[config.mk]
export PLATFORM = asap7
export DESIGN_NAME = mc_control_fsm_flat
export DESIGN_NICKNAME = d
export VERILOG_FILES = /design/src/rtl/mc_control_if.sv /design/src/rtl/mc_control_fsm.sv /design/src/flat_wrapper.sv
export SDC_FILE = /design/constraint.sdc
export NUM_CORES = 1
export LEC_CHECK = 0
export BUFFER_PORTS_ARGS = -buffer_cell BUFx2_ASAP7_75t_R
export CAP_MARGIN = 15
export CORE_MARGIN = 2.5
export CORE_UTILIZATION = 39
export CORNER = TC
export DETAILED_ROUTE_END_ITERATION = 6
export GPL_TIMING_DRIVEN = 0
export HOLD_SLACK_MARGIN = 8.0
export PLACE_DENSITY_LB_ADDON = 0.08
export SKIP_CTS_REPAIR_TIMING = 1
export SYNTH_ARGS = -nofsm -noshare
export SYNTH_HDL_FRONTEND = slang
export SYNTH_SLANG_ARGS = --single-unit
export TNS_END_PERCENT = 20
[constraint.sdc]
# times in ps, capacitances in fF
create_clock -name i_clk -period 290 [get_ports i_clk]
set_input_delay 58 -clock i_clk [delete_from_list [all_inputs] [get_ports i_clk]]
set_output_delay 58 -clock i_clk [all_outputs]
set_load 2 [all_outputs]
[src/rtl/mc_control_if.sv]
// Control/datapath bundle for the multicycle MIPS main control unit.
// master = control FSM, slave = datapath side.
interface mc_control_if;
  logic [5:0] i_opcode;
  logic       i_zero;
  logic       i_memReady;
  logic       o_pcWrite;
  logic       o_iorD;
  logic       o_memRead;
  logic       o_memWrite;
  logic       o_irWrite;
  logic       o_regDst;
  logic       o_memToReg;
  logic       o_regWrite;
  logic       o_aluSrcA;
  logic [1:0] o_aluSrcB;
  logic       o_immZext;
  logic [1:0] o_pcSrc;
  logic [5:0] o_aluOp;
  logic [3:0] o_state;
  logic       o_illegal;

  modport master (
    input  i_opcode, i_zero, i_memReady,
    output o_pcWrite, o_iorD, o_memRead,
    output o_memWrite, o_irWrite, o_regDst,
    output o_memToReg, o_regWrite, o_aluSrcA,
    output o_aluSrcB, o_immZext, o_pcSrc,
    output o_aluOp, o_state, o_illegal
  );

  modport slave (
    output i_opcode, i_zero, i_memReady,
    input  o_pcWrite, o_iorD, o_memRead,
    input  o_memWrite, o_irWrite, o_regDst,
    input  o_memToReg, o_regWrite, o_aluSrcA,
    input  o_aluSrcB, o_immZext, o_pcSrc,
    input  o_aluOp, o_state, o_illegal
  );
endinterface

[src/rtl/mc_control_fsm.sv]
// Multicycle main control FSM: fetch/decode/execute/mem/writeback
// sequencing with memory-ready stalls and a sticky illegal-opcode trap.
module mc_control_fsm #(
  parameter bit MEM_WAIT_EN = 1'b1
) (
  input logic          i_clk,
  input logic          i_rst,
  mc_control_if.master bus
);

  typedef enum logic [3:0] {
    S_IDLE     = 4'd0,
    S_FETCH    = 4'd1,
    S_DECODE   = 4'd2,
    S_MEMADR   = 4'd3,
    S_MEMREAD  = 4'd4,
    S_MEMWB    = 4'd5,
    S_MEMWRITE = 4'd6,
    S_EXECUTE  = 4'd7,
    S_ALUWB    = 4'd8,
    S_BRANCH   = 4'd9,
    S_IMMEXEC  = 4'd10,
    S_IMMWB    = 4'd11,
    S_JUMP     = 4'd12,
    S_TRAP     = 4'd13
  } state_t;

  state_t state;
  state_t state_nx;

  logic [5:0] op;
  logic rdy;
  logic is_lw;
  logic is_sw;
  logic is_rtype;
  logic is_br;
  logic is_imm;
  logic is_j;
  logic is_zext;

  assign op  = bus.i_opcode;
  assign rdy = MEM_WAIT_EN ? bus.i_memReady : 1'b1;

  assign is_lw    = (op == 6'h23);
  assign is_sw    = (op == 6'h2B);
  assign is_rtype = (op == 6'h00);
  assign is_br    = (op == 6'h04) || (op == 6'h05);
  assign is_j     = (op == 6'h02);
  assign is_zext  = (op == 6'h0C) || (op == 6'h0D)
                 || (op == 6'h0E);
  assign is_imm   = is_zext || (op == 6'h08)
                 || (op == 6'h09) || (op == 6'h0F);

  always_ff @(posedge i_clk or posedge i_rst) begin
    if (i_rst) state <= S_IDLE;
    else       state <= state_nx;
  end

  always_comb begin
    state_nx = S_IDLE;
    case (state)
      S_IDLE:     state_nx = S_FETCH;
      S_FETCH:    state_nx = rdy ? S_DECODE : S_FETCH;
      S_DECODE: begin
        unique case (1'b1)
          is_lw, is_sw: state_nx = S_MEMADR;
          is_rtype:     state_nx = S_EXECUTE;
          is_br:        state_nx = S_BRANCH;
          is_imm:       state_nx = S_IMMEXEC;
          is_j:         state_nx = S_JUMP;
          default:      state_nx = S_TRAP;
        endcase
      end
      S_MEMADR:   state_nx = is_sw ? S_MEMWRITE : S_MEMREAD;
      S_MEMREAD:  state_nx = rdy ? S_MEMWB : S_MEMREAD;
      S_MEMWB:    state_nx = S_FETCH;
      S_MEMWRITE: state_nx = rdy ? S_FETCH : S_MEMWRITE;
      S_EXECUTE:  state_nx = S_ALUWB;
      S_ALUWB:    state_nx = S_FETCH;
      S_BRANCH:   state_nx = S_FETCH;
      S_IMMEXEC:  state_nx = S_IMMWB;
      S_IMMWB:    state_nx = S_FETCH;
      S_JUMP:     state_nx = S_FETCH;
      S_TRAP:     state_nx = S_TRAP;
      default:    state_nx = S_IDLE;
    endcase
  end

  always_comb begin
    bus.o_pcWrite  = 1'b0;
    bus.o_iorD     = 1'b0;
    bus.o_memRead  = 1'b0;
    bus.o_memWrite = 1'b0;
    bus.o_irWrite  = 1'b0;
    bus.o_regDst   = 1'b0;
    bus.o_memToReg = 1'b0;
    bus.o_regWrite = 1'b0;
    bus.o_aluSrcA  = 1'b0;
    bus.o_aluSrcB  = 2'b00;
    bus.o_immZext  = 1'b0;
    bus.o_pcSrc    = 2'b00;
    bus.o_aluOp    = 6'h00;
    bus.o_illegal  = 1'b0;
    case (state)
      S_FETCH: begin
        bus.o_memRead = 1'b1;
        bus.o_aluSrcB = 2'b01;
        bus.o_aluOp   = 6'h08;
        bus.o_irWrite = rdy;
        bus.o_pcWrite = rdy;
      end
      S_DECODE: begin
        bus.o_aluSrcB = 2'b11;
        bus.o_aluOp   = 6'h08;
      end
      S_MEMADR: begin
        bus.o_aluSrcA = 1'b1;
        bus.o_aluSrcB = 2'b10;
        bus.o_aluOp   = 6'h08;
      end
      S_MEMREAD: begin
        bus.o_memRead = 1'b1;
        bus.o_iorD    = 1'b1;
      end
      S_MEMWB: begin
        bus.o_memToReg = 1'b1;
        bus.o_regWrite = 1'b1;
      end
      S_MEMWRITE: begin
        bus.o_memWrite = 1'b1;
        bus.o_iorD     = 1'b1;
      end
      S_EXECUTE: begin
        bus.o_aluSrcA = 1'b1;
      end
      S_ALUWB: begin
        bus.o_regDst   = 1'b1;
        bus.o_regWrite = 1'b1;
      end
      S_BRANCH: begin
        // bne inverts the zero flag; beq uses it directly
        bus.o_aluSrcA = 1'b1;
        bus.o_aluOp   = op;
        bus.o_pcSrc   = 2'b01;
        bus.o_pcWrite = op[0] ? ~bus.i_zero : bus.i_zero;
      end
      S_IMMEXEC: begin
        bus.o_aluSrcA = 1'b1;
        bus.o_aluSrcB = 2'b10;
        bus.o_aluOp   = op;
        bus.o_immZext = is_zext;
      end
      S_IMMWB: begin
        bus.o_regWrite = 1'b1;
        bus.o_immZext  = is_zext;
      end
      S_JUMP: begin
        bus.o_pcSrc   = 2'b10;
        bus.o_pcWrite = 1'b1;
      end
      S_TRAP: begin
        bus.o_illegal = 1'b1;
      end
      default: ;
    endcase
  end

  assign bus.o_state = state;

endmodule

[src/flat_wrapper.sv]
// flat-port wrapper written by rule: the top's interface ports become plain ports
module mc_control_fsm_flat 
#(
  parameter bit MEM_WAIT_EN = 1'b1
)
  (i_clk, i_rst, bus_i_opcode, bus_i_zero, bus_i_memReady, bus_o_pcWrite, bus_o_iorD, bus_o_memRead, bus_o_memWrite, bus_o_irWrite, bus_o_regDst, bus_o_memToReg, bus_o_regWrite, bus_o_aluSrcA, bus_o_aluSrcB, bus_o_immZext, bus_o_pcSrc, bus_o_aluOp, bus_o_state, bus_o_illegal);
  mc_control_if bus_i ();
  input logic i_clk;
  input logic i_rst;
  input wire logic [$bits(bus_i.i_opcode)-1:0] bus_i_opcode;
  input wire logic [$bits(bus_i.i_zero)-1:0] bus_i_zero;
  input wire logic [$bits(bus_i.i_memReady)-1:0] bus_i_memReady;
  output wire logic [$bits(bus_i.o_pcWrite)-1:0] bus_o_pcWrite;
  output wire logic [$bits(bus_i.o_iorD)-1:0] bus_o_iorD;
  output wire logic [$bits(bus_i.o_memRead)-1:0] bus_o_memRead;
  output wire logic [$bits(bus_i.o_memWrite)-1:0] bus_o_memWrite;
  output wire logic [$bits(bus_i.o_irWrite)-1:0] bus_o_irWrite;
  output wire logic [$bits(bus_i.o_regDst)-1:0] bus_o_regDst;
  output wire logic [$bits(bus_i.o_memToReg)-1:0] bus_o_memToReg;
  output wire logic [$bits(bus_i.o_regWrite)-1:0] bus_o_regWrite;
  output wire logic [$bits(bus_i.o_aluSrcA)-1:0] bus_o_aluSrcA;
  output wire logic [$bits(bus_i.o_aluSrcB)-1:0] bus_o_aluSrcB;
  output wire logic [$bits(bus_i.o_immZext)-1:0] bus_o_immZext;
  output wire logic [$bits(bus_i.o_pcSrc)-1:0] bus_o_pcSrc;
  output wire logic [$bits(bus_i.o_aluOp)-1:0] bus_o_aluOp;
  output wire logic [$bits(bus_i.o_state)-1:0] bus_o_state;
  output wire logic [$bits(bus_i.o_illegal)-1:0] bus_o_illegal;
  assign bus_i.i_opcode = bus_i_opcode;
  assign bus_i.i_zero = bus_i_zero;
  assign bus_i.i_memReady = bus_i_memReady;
  assign bus_o_pcWrite = bus_i.o_pcWrite;
  assign bus_o_iorD = bus_i.o_iorD;
  assign bus_o_memRead = bus_i.o_memRead;
  assign bus_o_memWrite = bus_i.o_memWrite;
  assign bus_o_irWrite = bus_i.o_irWrite;
  assign bus_o_regDst = bus_i.o_regDst;
  assign bus_o_memToReg = bus_i.o_memToReg;
  assign bus_o_regWrite = bus_i.o_regWrite;
  assign bus_o_aluSrcA = bus_i.o_aluSrcA;
  assign bus_o_aluSrcB = bus_i.o_aluSrcB;
  assign bus_o_immZext = bus_i.o_immZext;
  assign bus_o_pcSrc = bus_i.o_pcSrc;
  assign bus_o_aluOp = bus_i.o_aluOp;
  assign bus_o_state = bus_i.o_state;
  assign bus_o_illegal = bus_i.o_illegal;
  mc_control_fsm #(.MEM_WAIT_EN(MEM_WAIT_EN)) u_core (.i_clk(i_clk), .i_rst(i_rst), .bus(bus_i));
endmodule
==> reports/results.ini <==
[outcome]
status=finished with violations
violations=setup timing

[clock_tree]
clock_latency_ps=35
clock_path_buffers=2
cts_tree=done
cts.sinks=4
htree_levels=1
clock-root-buffer=BUFx2
cts_buffers=3
clk_pin_slew_ps=10

[detailed_routing]
dr_total_vias=1072
drt_iter0_markers=15
firstDrtPassIters=3
vias_per_cell=5.890
drc=0
wire_per_inst_um=1.747
antenna_left=0
routed_wl_um=318

[critical_path]
slowest_delay_ps=76
cp.required_ps=232
worstReg2RegStart=u_core.bus.o_state[1]$_DFF_PP0_
critPathLaunch=u_core.bus.o_state[0]$_DFF_PP0_
reg2regPathDepth=7
endpoint=bus_o_aluOp[3]
worstSetupPathType=reg -> out
crit_slowest_cell=DFFASRHQNx1
path_common_cell=BUFx6f
arrival_ps=240
worstSetupPathDepth=5
cp_top_family=flip-flops
ff2ff_setup_slack_ps=56
worst_setup_path_start_kind=register
worstSetupEndpointType=output port
critPathBufInv=2
reg2reg_to=u_core.bus.o_state[1]$_DFF_PP0_
worst-path-max-fanout=6
worstPathCellList=BUFx6f, OR2x2, AO21x1, OA211x2, BUFx6f

[yosys]
synthArstFlopShare_pct=100.0
yosysMostFrequentCell=AND2x2
yosysUniqueCellTypes=33
ys_seq_area_share_pct=14.27
yosysWarnings=1
syn-cell-area_um2=10.63
avgSynthCellArea_um2=0.1085
synthTopCellsByArea=DFFASRHQNx1, AND2x2, AND3x1, AO21x1, OR3x1
synth_top_area_cell=DFFASRHQNx1
synthTopCellsByCount=AND2x2, AND3x1, AO21x1, INVx1, OR3x1
yosysTopAreaCellShare_pct=14.27
synthesis.instances=98
yosys_register_bits=4
synth_ff_type=DFFASRHQNx1

[sta]
finalHoldViolCount=0
skew_ps=1.226
min_period_ps=298.3
final-max-slew-violation-count=0
rsz0062_at_grt=yes
setup_viol=2
fin_crit_sh_pct=102.9
worst_pin_slew_ps=54.21
max_freq_mhz=3352
fin_ws_ps=-8.314
slew_headroom_pct=83.06

[pwr]
p_switching_mw=0.1450
power_frac_comb_pct=85.5
switching_share_pct=42.43
p_leak_nw=16.53
p_int_mw=0.1967
vdd_drop_max_uv=8604
power_density_nw_per_um2=21460
clockPowerShare_pct=5.0
seq_power_share_pct=9.5

[grt]
grt-ovfl-total=0
grt_usage_pct=3.653
first_global_vias=999
grt_pass1_wl_um=489
grt_max_degree=11

[finish]
largest_register_ffs=4
fin_util_pct=63.86
drive_above_1_share_pct=59.59
syn2layout_area_growth_pct=49.79
fin_area_um2=15.92
finalNetCount=158
nFillCells=174
antenna_cells=0

[die]
placeableCoreArea_um2=24.93
dieWidth_um=10.22
pin_count=35
die_area_um2=104.4
fp.dieH_um=10.22
start_util_pct=42.63
num_rows=18

[placement]
place_hpwl_um=266.5
portBuffers=30
placedInstanceArea_um2=14.00
routabilityCongestion=0.4830

[worst_hold_path]
hold_path_class=in -> async

[run]
maxCapViolCount=0

==> through the flow <==
| stage | hold slack [ps] | total power, mW | setup slack [ps] | setup TNS [ps] | instances |
|---|---|---|---|---|---|
| 2_1_floorplan | 45.45 | 0.2121 | 42.39 | 0 | 101 |
| 3_3_place_gp | 63.64 | 0.2732 | 21.10 | 0 | 167 |
| 3_5_place_dp | 64.41 | 0.2741 | 19.24 | 0 | 167 |
| 4_1_cts | 26.95 | 0.2919 | -19.87 | -149.2 | 170 |
| 5_1_grt | 25.95 | 0.3571 | -14.26 | -61.13 | 182 |
| 6_report | 27.22 | 0.3416 | -8.314 | -8.625 | 182 |
==> logic make-up after synthesis <==
logic type	count (synthesis)	synth area share [%]
buf+inv	21	17.01
other cells	1	0.4115
flops	4	14.27
compound gates	24	24.55
xor+xnor	2	3.018
simple gates	46	40.74
==> placed cells by master (no fill, tap or decap), types with 4 or more instances in the layout <==
cell type	count
AND2x2	9
AND2x4	6
AND3x1	9
AO21x1	8
BUFx2	25
BUFx3	19
BUFx6f	6
DFFASRHQNx1	4
INVx1	8
OA21x2	4
OR3x1	7
TIEHIx1	4
==> power groups by stage <==
stage          registers [mW]  clock network [mW]  logic [mW]
6_report               0.0324              0.0172       0.292
5_1_grt                0.0327              0.0187       0.306
4_1_cts                0.0325              0.0175       0.242
3_5_place_dp           0.0327                   0       0.241
3_3_place_gp           0.0326                   0       0.241
2_1_floorplan          0.0320                   0       0.180
==> final cells by class <==
class	instances	area [um^2]	area share, %
Inverter	13	0.8019	5.037
Timing Repair Buffer	42	3.470	21.79
Buffer	8	1.079	6.777
Multi-Input combinational cell	72	7.611	47.80
Tap cell	36	1.050	6.593
Clock buffer	3	0.2187	1.374
Tie cell	4	0.1750	1.099
Sequential cell	4	1.516	9.524
==> worst min path at each step <==
stage / startpoint / cells after the start / to
after CTS: i_rst / 2 / u_core.bus.o_state[0]$_DFF_PP0_
after global routing: i_rst / 2 / u_core.bus.o_state[0]$_DFF_PP0_
after detailed placement: i_rst / 2 / u_core.bus.o_state[0]$_DFF_PP0_
after floorplan: i_rst / 1 / u_core.bus.o_state[0]$_DFF_PP0_
after global placement: i_rst / 2 / u_core.bus.o_state[0]$_DFF_PP0_
final: i_rst / 2 / u_core.bus.o_state[0]$_DFF_PP0_
==> routing by layer <==
layer	vias to the layer above	wire length, um	part of all wire (%)	GRT usage [%]
M7	-	0	0	0
M6	0	0	0	0
M5	0	13	4.1	1.121
M4	20	39	12	2.217
M3	63	162	51	7.711
M2	556	103	32	6.658
M1	433	-	-	-
No activity file was read; power rests on OpenSTA's default activity.
